### src/rtl/fpu_common.sv
// rtl/fpu_common.sv - shared FPU helper macros
`ifndef FPU_COMMON_SVH
`define FPU_COMMON_SVH

`define ceilLog2(x) ($clog2(x))

`endif

### src/rtl/norm_dist_pn_pos_sum_pipe_pkg.sv
// rtl/norm_dist_pn_pos_sum_pipe_pkg.sv - shared defaults for the normalizing sum pipeline
`ifndef FPU_COMMON_SVH
`include "fpu_common.sv"
`endif

package norm_dist_pn_pos_sum_pipe_pkg;
    localparam int DEFAULT_N    = 24;
    localparam int DEFAULT_SIZE = 50;
endpackage

### src/rtl/norm_dist_pn_pos_sum_pipe_est.sv
// rtl/norm_dist_pn_pos_sum_pipe_est.sv - leading-one distance estimate for a positive sum a+b
`ifndef FPU_COMMON_SVH
`include "fpu_common.sv"
`endif

module estNormDistPNPosSumS
    import norm_dist_pn_pos_sum_pipe_pkg::*;
#(
    parameter int N    = DEFAULT_N,
    parameter int size = DEFAULT_SIZE,
    localparam int normDistSize = `ceilLog2(size + N)
) (
    input  logic [size-1:0]         a,
    input  logic [size-1:0]         b,
    output logic [normDistSize-1:0] est
);

    logic [size-1:0] key;

    // The key's top set bit lands on the sum's leading one or one position above it.
    always_comb begin
        key = (a ^ b) ^ ((a | b) << 1);
        est = normDistSize'(N + size - 1);
        for (int i = 0; i < size; i++) begin
            if (i > 0 && key[i]) begin
                est = normDistSize'(N + size - 1 - i);
            end
        end
    end

endmodule

### src/rtl/norm_dist_pn_pos_sum_pipe.sv
// rtl/norm_dist_pn_pos_sum_pipe.sv - two-stage add-and-normalize pipeline with valid/ready handshake
`ifndef FPU_COMMON_SVH
`include "fpu_common.sv"
`endif

module norm_dist_pn_pos_sum_pipe
    import norm_dist_pn_pos_sum_pipe_pkg::*;
#(
    parameter int N    = DEFAULT_N,
    parameter int size = DEFAULT_SIZE,
    localparam int normDistSize = `ceilLog2(size + N)
) (
    input  logic                    clock,
    input  logic                    reset,
    input  logic                    in_valid,
    output logic                    in_ready,
    input  logic [size-1:0]         a,
    input  logic [size-1:0]         b,
    output logic                    out_valid,
    input  logic                    out_ready,
    output logic [size-1:0]         sigOut,
    output logic [normDistSize-1:0] normDist,
    output logic                    isZero
);

    logic                    s1_valid;
    logic [size-1:0]         s1_sum;
    logic [normDistSize-1:0] s1_est;
    logic [normDistSize-1:0] est;
    logic                    s1_ready;
    logic                    s2_ready;
    logic                    accept;

    logic [normDistSize-1:0] shift_amt;
    logic [size-1:0]         coarse;
    logic                    fix;
    logic [size-1:0]         norm_sig;
    logic [normDistSize-1:0] norm_dist;
    logic                    norm_zero;

    estNormDistPNPosSumS #(
        .N    (N),
        .size (size)
    ) u_est (
        .a   (a),
        .b   (b),
        .est (est)
    );

    assign s2_ready = !out_valid || out_ready;
    assign s1_ready = !s1_valid || s2_ready;
    assign in_ready = s1_ready;
    assign accept   = in_valid && s1_ready;

    always_ff @(posedge clock or posedge reset) begin
        if (reset) begin
            s1_valid <= 1'b0;
        end else if (s1_ready) begin
            s1_valid <= in_valid;
        end
    end

    always_ff @(posedge clock) begin
        if (accept) begin
            s1_sum <= a + b;
            s1_est <= est;
        end
    end

    // The estimate may fall one short of the leading one; a single extra shift covers it.
    always_comb begin
        shift_amt = s1_est - normDistSize'(N);
        coarse    = s1_sum << shift_amt;
        fix       = !coarse[size-1] && (shift_amt < normDistSize'(size - 1));
        norm_sig  = fix ? (coarse << 1) : coarse;
        norm_dist = fix ? (s1_est + normDistSize'(1)) : s1_est;
        norm_zero = (s1_sum == '0);
    end

    always_ff @(posedge clock or posedge reset) begin
        if (reset) begin
            out_valid <= 1'b0;
            sigOut    <= '0;
            normDist  <= '0;
            isZero    <= 1'b0;
        end else if (s2_ready) begin
            out_valid <= s1_valid;
            if (s1_valid) begin
                sigOut   <= norm_sig;
                normDist <= norm_dist;
                isZero   <= norm_zero;
            end
        end
    end

endmodule

### config.mk
export PLATFORM = asap7
export DESIGN_NAME = norm_dist_pn_pos_sum_pipe
export DESIGN_NICKNAME = d
export VERILOG_FILES = /design/src/rtl/norm_dist_pn_pos_sum_pipe_pkg.sv /design/src/rtl/norm_dist_pn_pos_sum_pipe_est.sv /design/src/rtl/norm_dist_pn_pos_sum_pipe.sv
export VERILOG_INCLUDE_DIRS = /design/src /design/src/rtl
export SDC_FILE = /design/constraint.sdc
export NUM_CORES = 1
export LEC_CHECK = 0
export BUFFER_PORTS_ARGS = -buffer_cell BUFx4_ASAP7_75t_R
export CORE_MARGIN = 3
export CORE_UTILIZATION = 55
export CORNER = TC
export CTS_BUF_LIST = BUFx4_ASAP7_75t_R BUFx8_ASAP7_75t_R BUFx16f_ASAP7_75t_R
export DETAILED_ROUTE_END_ITERATION = 10
export GPL_TIMING_DRIVEN = 0
export PLACE_DENSITY = 0.82
export SYNTH_ARGS = -nofsm -noshare
export SYNTH_HDL_FRONTEND = slang
export SYNTH_SLANG_ARGS = --single-unit
### constraint.sdc
# times in ps, capacitances in fF
create_clock -name clock -period 1800 [get_ports clock]
set_input_delay 90 -clock clock [delete_from_list [all_inputs] [get_ports clock]]
set_output_delay 90 -clock clock [all_outputs]
set_load 2 [all_outputs]
After elaboration in Yosys (flattened, before gate mapping)
Cells that the tools add are included.
- shift operators: 1
- multiplexer cells: 50
- $add $sub $neg: 3
- bitwise operators: 3
- reductions and logical operators: 13
- magnitude comparators: 1
- operators with widths (operator ; count):
    $mux W6 ; 32
    $xor A50 B50 Y50 ; 2
    $mux W7 ; 9
    $add A50 B50 Y50 ; 1
    $logic_not A50 Y1 ; 1
    $mux W50 ; 1
    $shl A50 B7 Y50 ; 1
    $or A49 B49 Y49 ; 1
    $reduce_or A40 Y1 ; 1
    $mux W3 ; 4
    $reduce_or A8 Y1 ; 1
    $add A7 B1 Y7 const B ; 1
    $lt A7 B6 Y1 const B ; 1
    $sub A7 B5 Y7 const B ; 1
    $mux W2 ; 2
    $reduce_or A4 Y1 ; 1
    $logic_not A1 Y1 ; 3
    $logic_and A1 B1 Y1 ; 2
    $logic_or A1 B1 Y1 ; 2
    $mux W1 ; 2
    $reduce_and A2 Y1 ; 1
    $reduce_or A2 Y1 ; 1
- word-level logic and storage cells: 82
- register bits: 117
- bits of input ports: 104
- output and inout bits: 60

Logic depth before layout (Yosys ltp)
Gate-level depths: netlist of run 1.
- depth in word-level cells: 50
- gate-level depth with buffers: 25
- depth with buffers taken out: 25

Hierarchy
Synthesis of run 1 repeated with hierarchy kept, for this count alone.
- cell total of the unflattened synthesis: 1975
- area total of the unflattened synthesis: 232.668 um^2
- by module, submodules not included (module ; instances ; seq. area each (um^2) ; cells an instance ; area an instance (um^2)):
    norm_dist_pn_pos_sum_pipe ; 1 ; 39.366 ; 1682 ; 198.784
    estNormDistPNPosSumS ; 1 ; 0.000 ; 293 ; 33.884

Worst setup path before layout of run 1
Ideal clock, no wire load.
- path type: input -> register
- from: input port b[1]
- to: register s1_sum[46]
- required time: 1781.9 ps
- buffers on the path: 1
- stages on the path: 23
- arrival: 743.1 ps
- slack: 1038.8 ps
- library setup time: 18.1 ps
- path through: BUFx2 MAJx2 MAJx2 FAx1 INVx1 MAJx2 OA211x2 OA21x2 AO21x1 AO21x1 AO221x1 AO221x1 AO221x1 AO21x1 AO221x2 AO21x1 AO31x2 AO32x1 OA221x2 OR2x2 AO21x1 XOR2x2 OA21x2
- cells in the longest elaborated chain, start to end: 1
- RTL lines (what ; line ; RTL):
    start, declared ; norm_dist_pn_pos_sum_pipe.sv:18 ; input logic [size-1:0] b,
    $add A50 B50 Y50 ; norm_dist_pn_pos_sum_pipe.sv:65 ; s1_sum <= a + b;
    end signal, assigned ; norm_dist_pn_pos_sum_pipe.sv:65 ;
    end, declared ; norm_dist_pn_pos_sum_pipe.sv:27 ; logic [size-1:0] s1_sum;
No other way between the ends.
A chain may end at the register's enable or synchronous reset.

Worst setup path in the final report of run 1
- from: input port a[0]
- to: register s1_sum[46]
- cells in the longest elaborated chain, start to end: 1
- RTL lines (what ; line ; RTL):
    start, declared ; norm_dist_pn_pos_sum_pipe.sv:17 ; input logic [size-1:0] a,
    $add A50 B50 Y50 ; norm_dist_pn_pos_sum_pipe.sv:65 ;
No other way between the ends.

==> results of run 1 <==
flip-flops by register name, indices dropped and copies added, names as in the netlist:
register	flops
out_valid	1
s1_sum	50
sigOut	50
isZero	1
s1_valid	1
s1_est	7
normDist	7
layout by cell type, fill, tap and decap left out, drive strengths merged:
cell,n
AND2,176
OA222,1
AND3,73
DFFASRHQN,60
NAND2,127
OR5,1
AND5,3
XNOR2,79
INV,179
AO32,19
OA211,79
AOI21,31
OA31,1
BUF,275
OAI22,3
CKINVDC,2
DFFHQN,57
FA,3
AO221,12
TIEHI,60
AO22,19
NOR3,1
AO21,226
NOR2,37
XOR2,71
OAI21,12
OA22,2
MAJ,37
NAND3,1
AO31,2
OR2,96
OR3,23
AOI221,1
OA221,2
AND4,16
OA21,153
OR4,4
metrics by stage:
stage | area [um^2] | util | setup WS, ps | cells | total power [uW]
finish | 221 | 0.648 | 1076 | 2080 | 634
floorplan | 194 | - | 1039 | 1754 | 438
CTS | 221 | 0.648 | 1078 | 2080 | 632
global placement | 214 | 0.626 | 979 | 2046 | 517
global route | 221 | 0.648 | 1062 | 2080 | 654
detailed placement | 214 | 0.627 | 978 | 2047 | 520
cell families after synthesis:
| group | Yosys count |
|---|---|
| AO/OA/AOI/OAI | 563 |
| XOR/XNOR | 150 |
| adder cells (fa/ha/maj) | 40 |
| buffers and inverters | 266 |
| flip-flops | 117 |
| other | 1 |
| AND/OR/NAND/NOR | 558 |
per-layer routing:
layer / GRT usage / vias up / part of all wire
M7: 0 / - / 0
M6: 0 / 0 / 0.00081
M5: 0.0281 / 12 / 0.044
M4: 0.0316 / 214 / 0.12
M3: 0.206 / 1149 / 0.51
M2: 0.189 / 8386 / 0.32
M1: - / 6160 / -
area by class of cell:
class                      count  area share
multi-input combinational   1311       0.621
sequential                   117       0.178
timing repair buffer         158      0.0738
inverter                     168      0.0333
buffer                        98      0.0323
clock buffer                  19      0.0249
tap                          136      0.0179
tie                           60      0.0119
clock inverter                13     0.00725
power groups by stage:
stage	Combinational [uW]	Sequential (uW)	Clock [uW]
6_report	388	133	113
5_1_grt	403	135	116
4_1_cts	386	133	113
3_5_place_dp	385	135	0
3_3_place_gp	382	135	0
2_1_floorplan	305	133	0
worst reg2reg max path, stage by stage, from the launching register on:
cell      delay (ps)
DFFHQNx1          58
BUFx2             43
BUFx2             50
BUFx2             49
BUFx2             51
BUFx2             50
BUFx2             43
AND4x1            42
OR3x1             26
NAND2x1           15
INVx1             36
NAND2x1           32
OR4x1             55
OR3x1             40
OA211x2           36
AOI21x1           13
timing repair:
| action | CTS | global route |
|---|---|---|
| hold buffers | 1 | 0 |
| endpoints found under the hold margin | 1 | 0 |
| setup endpoints to repair | 0 | 0 |
| gates resized for setup | 0 | 0 |
path summary, 6_finish.rpt:
check | start | endpoint | slack, ps | cells past startpoint
max in group asynchronous | reset | s1_valid | 1678 | 3
min in group asynchronous | reset | sigOut[9] | 16 | 2
hold / removal | out_ready | out_valid | 15 | 3
setup / recovery | a[0] | s1_sum[46] | 1076 | 24
hold reg to reg | sigOut[47] | sigOut[47] | 58 | 1
setup reg to reg | s1_est[1] | normDist[6] | 1138 | 15
==> impl_results.md, run 1 <==
- Detail Route Antenna Nets: 0
- Distinct cells, synth: 38
- WL M2: 1600 um
- Tightest Pin Transition: 138 ps
- Post-synth top area cell: DFFASRHQNx1
- Most used cell, CP: AO21x1
- Setup tns final: 0 ps
- Delay-heaviest family, CP: compound AO/OA/AOI/OAI gates
- Sequential power share: 0.210
- Max cap viols: 0
- Dpl hpwl: 4220 um
- Layout Area Growth over Synthesis: 15.7%
- Sw frac: 0.381
- M3 WL: 2530 um
- Most frequent cell after synthesis: AO21x1
- 1st-iter DRT viols: 338
- WL M4: 611 um
- Pwr dens: 2870 mW/mm^2
- Synth Area per Inst: 0.113 um^2
- Vias in the first global route: 14300
- Hold Crit Class: in2reg
- Ports: 164
- Synth top area share: 0.119
- Port bufs: 156
- Min Tclk post-route: 724 ps
- Core ar.: 341 um^2
- Number of buffers on the longest clock path: 2
- Yosys reg bits: 117
- Final nets: 2038
- Async S/R FF share, synth: 0.513
- Bufs and invs on worst path: 2
- Slowest CP cell: AO221x2
- Reg area: 39.4 um^2
- Synth top area cells: DFFASRHQNx1 12%, AO21x1 10%, DFFHQNx1 8.7%
- Tcrit/Tclk final: 0.402
- Vias: 15900
- RSZ-0062 raised after global routing: false
- Required time of the critical path: 1883 ps
- Worst path arrival time: 807 ps
- Outcome: finished clean
- Adder-Cell Fraction of Synth Area: 0.0286
- Crit-path max cell delay: 43 ps
- Setup Viol. Count Final: 0
- Die H: 24.6 um
- Share of layout cells above drive strength 1: 0.508
- GP Congestion: 0.626
- Largest family of logic cells by synthesized area: compound AO/OA/AOI/OAI gates
- Max-slew violations: 0
- Worst relative slew slack: 0.570
- Die area: 607 um^2
- Clock Tree Root: BUFx4
- Htree depth: 4
- Critical Path Source Type: input port
- Drt first pass iters: 5
- Post-CTS setup buffer count: 0
- Final hold slack: 15.1 ps
- Syn Inst Count: 1695
- Simple-gate area share of the yosys netlist: 0.258
- Antenna Cells: 0
- Ys flop type: DFFASRHQNx1
- Worst-skew pair later-pin latency: 111 ps
- Gr usage total: 0.0944
- Die X: 24.6 um
- Compound-Gate Fraction of Synth Area: 0.305
- CTS tree: done
- DRC violations left: 0
- Final Hold Vio Count: 0
- Sequential share of the synthesized area: 0.206
- # clock sinks: 117
- Largest net degree at the start of global routing: 33
- FILL cells: 1863
- Crit end category: flop
- Global-route wire length before repair: 7510 um
- Xor/xnor share of the synthesized area: 0.126
- Pleak: 0.184 uW
- Multi-input logic area: 137 um^2
- Synthesized area: 191 um^2
- Starting Density: 0.560
- Internal power: 392 uW
- CP Class: in2reg
- Total Wirelength: 4960 um
- Clock Skew: 9.33 ps
- Max FO, Critical Path: 4
- TritonCTS Buffers: 17
- Clock transition at path regs: 14 ps
- Rows: 68
- Ys Warns: 1
- Maximum vdd drop: 0.00105 V
- WL per Instance: 2.38 um
- Maximum clock rate: 1380 MHz
- Via density: 7.65
- Grt total ovfl: 0
- Crit path cell chain: BUFx4 > AND2x2 > MAJx2 > MAJx2 > FAx1 > INVx1 > MAJx2 > OA211x2 > OA21x2 > AO21x1 > AO21x1 > AO221x1 > AO221x1 > AO221x1 > AO21x1 > AO221x2 > AO21x1 > AO31x2 > AO32x1 > OA221x2 > OR2x2 > AO21x1 > XOR2x2 > OA21x2
- Psw: 242 uW
- List of most frequent post-synthesis cells: 226 x AO21x1, 176 x AND2x2, 168 x INVx1
- Logic gate share of total power: 0.612
- Clk pwr share: 0.178
No activity file was read; power rests on OpenSTA's default activity.
==> run 2, diff against run 1 <==
==> constraint.sdc (replaced) <==
# times in ps, capacitances in fF
create_clock -name clock -period 715 [get_ports clock]
set_input_delay 35.75 -clock clock [delete_from_list [all_inputs] [get_ports clock]]
set_output_delay 35.75 -clock clock [all_outputs]
set_load 2 [all_outputs]
==> impl_results.md, run 2 (same netlist as run 1, synthesis figures left out) <==
- Die H: 24.6 um
- Commonest non-fill, non-tap cell in the layout: AO21x1
- Global-route wire length before repair: 7540 um
- Pwr dens: 7170 mW/mm^2
- Largest net degree at the start of global routing: 33
- Pleak: 0.186 uW
- Max FO, Critical Path: 4
- Non-filler cells, final: 2105
- Setup Viol. Count Final: 0
- Maximum vdd drop: 0.00264 V
- RSZ-0062 raised after global routing: false
- # clock sinks: 117
- GP Congestion: 0.626
- Clock transition at path regs: 14 ps
- HP Start: b[38]
- RR Startpoint: s1_est[1]
- Number of buffers on the longest clock path: 2
- Design area: 223 um^2
- Worst relative slew slack: 0.577
- Max-slew violations: 0
- WL per Instance: 2.36 um
- Die X: 24.6 um
- Rows: 68
- Grt total ovfl: 0
- Max cap viols: 0
- Total Wirelength: 4970 um
- CP Class: in2reg
- TritonCTS Buffers: 17
- Gr usage total: 0.0947
- Core ar.: 341 um^2
- Setup tns final: 0 ps
- Cells after DPL: 2047
- 1st-iter DRT viols: 393
- Final nets: 2063
- Worst-skew pair later-pin latency: 108 ps
- Layout Area Growth over Synthesis: 16.6%
- Clock Tree Root: BUFx4
- Vias in the first global route: 14400
- Clock Skew: 7.20 ps
- Commonest non-fill, non-tap cells in the layout: 226 x AO21x1, 176 x AND2x2, 167 x INVx1
- Total Power: 1600 uW
- Outcome: finished clean
- Ports: 164
- Port bufs: 156
- Tightest Pin Transition: 135 ps
- Vias: 15900
- Detail Route Antenna Nets: 0
- Antenna Cells: 0
- Dpl hpwl: 4220 um
- Final Hold Vio Count: 0
- Maximum clock rate: 1460 MHz
- Worst path arrival time: 769 ps
- Starting Density: 0.560
- Crit end category: flop
- Largest registers in the final layout: s1_sum x50, sigOut x50
- Htree depth: 4
- Tcrit/Tclk final: 0.960
- Dpl cell area: 214 um^2
- Min Tclk post-route: 686 ps
- Required time of the critical path: 798 ps
- Die area: 607 um^2
- Hold Crit Class: in2reg
- Drt first pass iters: 4
- Critical Path Source Type: input port
- CTS tree: done
- Via density: 7.54
- CTS-repair resized insts: 0
- DRC violations left: 0
- Critical path startpoint: b[0]
- Share of layout cells above drive strength 1: 0.514
==> run 2: stage by stage <==
stage	setup slack (ps)	hold slack (ps)	utilization
2_1_floorplan	8.09	32.5	-
3_3_place_gp	-52.1	57.0	0.626
3_5_place_dp	-53.2	57.3	0.627
4_1_cts	31.6	0.0109	0.654
5_1_grt	14.5	2.11	0.654
6_report	28.5	2.08	0.654
==> run 2: layer usage <==
layer / track usage / routed length [um]
M4: 0.0312 / 601
M3: 0.207 / 2540
M6: 0 / 2
M7: 0 / 0
M2: 0.189 / 1610
M5: 0.0288 / 212
==> run 2: area by class of cell <==
cell class	count	area, um^2
Tie cell	60	2.62
Timing Repair Buffer	183	18.1
Tap cell	136	3.97
Buffer	98	7.14
Inverter	168	7.36
Sequential cell	117	39.4
Clock buffer	19	5.51
Fill cell	1862	118
Multi-Input combinational cell	1311	137
Clock inverter	13	1.60
==> run 2: where the power goes <==
| part | total (uW) | leakage [uW] | internal, uW | switching, uW |
|---|---|---|---|---|
| registers | 336 | 0.0237 | 290 | 45.5 |
| clock network | 283 | 0.0101 | 175 | 109 |
| logic | 981 | 0.152 | 525 | 456 |
==> run 2: path summary, 6_finish.rpt <==
kind | end | slack, ps | cells past startpoint
setup / recovery | s1_sum[46] | 29 | 25
hold / removal | s1_sum[38] | 2 | 5
setup reg to reg | normDist[6] | 58 | 15
hold reg to reg | sigOut[47] | 58 | 1
max in group asynchronous | sigOut[33] | 595 | 6
min in group asynchronous | sigOut[9] | 16 | 5
==> run 2: worst max-delay path, stage by stage <==
cell and delay (ps):
BUFx2 15, BUFx4 26, AND2x2 25, MAJx2 29, MAJx2 29, FAx1 21, INVx1 22, MAJx2 34
OA211x2 34, OA21x2 27, AO21x1 29, AO21x1 32, AO221x1 37, AO221x1 36, AO221x1 38, AO21x1 30
AO221x2 43, AO21x1 27, AO31x2 21, AO32x1 39, OA221x2 30, OR2x2 28, AO21x1 24, XOR2x2 33
OA21x2 20
==> run 2: repair_timing <==
item,4_1_cts,5_1_grt
hold endpoints to repair,38,0
hold buffers,26,0
setup buffers,0,0
==> run 3, diff against run 2 <==
--- a/config.mk
+++ b/config.mk
@@ -6,14 +6,15 @@
 export SDC_FILE = /design/constraint.sdc
 export NUM_CORES = 1
 export LEC_CHECK = 0
-export BUFFER_PORTS_ARGS = -buffer_cell BUFx4_ASAP7_75t_R
 export CORE_MARGIN = 3
 export CORE_UTILIZATION = 55
 export CORNER = TC
 export CTS_BUF_LIST = BUFx4_ASAP7_75t_R BUFx8_ASAP7_75t_R BUFx16f_ASAP7_75t_R
 export DETAILED_ROUTE_END_ITERATION = 10
+export DONT_BUFFER_PORTS = 1
 export GPL_TIMING_DRIVEN = 0
-export PLACE_DENSITY = 0.82
+export PLACE_DENSITY = 0.78
+export SLEW_MARGIN = 15
 export SYNTH_ARGS = -nofsm -noshare
 export SYNTH_HDL_FRONTEND = slang
 export SYNTH_SLANG_ARGS = --single-unit
==> impl_results.md, run 3 (same netlist as run 1, synthesis figures left out) <==
- Outcome: finished clean
- Final Hold Vio Count: 0
- Max FO, Critical Path: 4
- TritonCTS Buffers: 17
- Worst relative slew slack: 0.665
- HP Start: a[40]
- # clock sinks: 117
- Logic gate share of total power: 0.597
- Post-CTS setup buffer count: 0
- Port bufs: 0
- Antenna Cells: 0
- RSZ-0062 raised after global routing: false
- Worst-skew pair later-pin latency: 109 ps
- CTS-repair resized insts: 0
- Global-route wire length before repair: 7760 um
- Rows: 68
- Setup crit end: s1_sum[48]
- Clk pwr share: 0.182
- Pleak: 0.174 uW
- Design area: 215 um^2
- Internal power: 932 uW
- Reg area: 39.4 um^2
- Drt first pass iters: 4
- Vias in the first global route: 14700
- Multi-input logic area: 137 um^2
- Worst reg2reg endpoint: normDist[6]
- Gr usage total: 0.0976
- Die H: 24.6 um
- Setup tns final: 0 ps
- FILL cells: 1864
- Critical path startpoint: b[0]
- Via density: 7.69
- Critical Path Source Type: input port
- Die area: 607 um^2
- Final core utilization: 0.630
- Required time of the critical path: 804 ps
- Sw frac: 0.388
- Max-slew violations: 0
- Dpl hpwl: 4210 um
- GP Congestion: 0.627
- Clock Skew: 7.83 ps
- Layout Area Growth over Synthesis: 12.4%
- Hold Crit Class: in2reg
- R2R depth: 15
- Maximum clock rate: 1490 MHz
- Worst path arrival time: 760 ps
- Dpl cell area: 198 um^2
- Crit end category: flop
- Clock Tree Root: BUFx4
- Pwr dens: 7090 mW/mm^2
- RR Startpoint: s1_est[1]
- Psw: 591 uW
- Grt total ovfl: 0
- Largest net degree at the start of global routing: 29
- Detail Route Antenna Nets: 0
- Tcrit/Tclk final: 0.938
- Clock transition at path regs: 15 ps
- CTS tree: done
- Total Wirelength: 5100 um
- 1st-iter DRT viols: 356
- Max cap viols: 0
- Setup Viol. Count Final: 0
- Vias: 15800
- Sequential power share: 0.221
- FF-to-FF setup slack: 53 ps
- Final nets: 2016
- Commonest non-fill, non-tap cells in the layout: 232 x BUFx2, 226 x AO21x1, 176 x AND2x2
- Tightest Pin Transition: 107 ps
- Die X: 24.6 um
- Core ar.: 341 um^2
- Largest registers in the final layout: s1_sum x50, sigOut x50
- Maximum vdd drop: 0.00268 V
- Ports: 164
- Share of layout cells above drive strength 1: 0.503
- WL per Instance: 2.48 um
- Number of buffers on the longest clock path: 2
- Htree depth: 4
- Starting Density: 0.560
- DRC violations left: 0
- Min Tclk post-route: 671 ps
- Commonest non-fill, non-tap cell in the layout: BUFx2
- CP Class: in2reg
-- run 3: changes by cell type in the layout (fill, tap and decap cells not counted), sizes merged --
| cell | before | now |
|---|---|---|
| BUF | 300 | 254 |
| CKINVDC | 2 | 1 |
-- run 3: worst min path at each step --
stage	cells after the start	slack, ps	endpoint
6_report	4	1	s1_sum[41]
2_1_floorplan	1	33	out_valid
5_1_grt	4	0.2	s1_sum[30]
4_1_cts	6	0.2	s1_est[2]
3_5_place_dp	1	32	sigOut[11]
3_3_place_gp	1	33	out_valid
-- run 3: layout make-up --
| cell class | instances | share of cell area |
|---|---|---|
| buffer | 98 | 0.0333 |
| clock buffer | 20 | 0.0261 |
| clock inverter | 12 | 0.00543 |
| inverter | 168 | 0.0343 |
| multi-input combinational | 1311 | 0.639 |
| sequential | 117 | 0.183 |
| tap | 136 | 0.0185 |
| tie | 60 | 0.0122 |
| timing repair buffer | 136 | 0.0482 |
-- run 3: per-stage QoR --
step | std cells | setup slack, ps | hold WS (ps) | total power (uW)
after floorplan | 1754 | 8.09 | 32.5 | 1100
after global placement | 1890 | -33.1 | 33.5 | 1210
final | 2058 | 44.3 | 1.29 | 1520
after CTS | 2058 | 46.1 | 0.234 | 1520
after global routing | 2058 | 28.2 | 0.190 | 1570
after detailed placement | 1892 | -34.1 | 32.4 | 1220
-- run 3: repair_timing --
item	4_1_cts	5_1_grt
endpoints found under the setup margin	0	0
hold buffers	134	0
hold endpoints to repair	118	0
-- run 3: metal layers --
layer | vias up | wire [um] | GRT usage
M2 | 8406 | 1650 | 0.195
M4 | 179 | 632 | 0.0349
M7 | - | 0 | 0
M6 | 0 | 10 | 0
M3 | 1119 | 2550 | 0.210
M1 | 6116 | - | -
M5 | 5 | 252 | 0.0308
-- run 3: critical path, stage by stage --
cell and delay, ps:
BUFx2 18, AND2x2 25, MAJx2 30, MAJx2 30
FAx1 21, INVx1 21, MAJx2 33, OA211x2 34
OA21x2 27, AO21x1 29, AO21x1 32, AO221x1 37
AO221x1 37, AO221x1 39, AO21x1 30, AO221x2 43
AO21x1 27, AO31x2 22, AO32x1 39, OA221x2 30
OR2x2 27, AO21x1 26, XNOR2x1 21, BUFx2 19
OA21x2 23
-- run 3: power groups by stage --
stage          Combinational, uW  Clock [uW]  Sequential (uW)
6_report                     909         278              336
5_1_grt                      945         286              340
4_1_cts                      903         278              337
3_5_place_dp                 876           0              341
3_3_place_gp                 868           0              340
2_1_floorplan                768           0              334
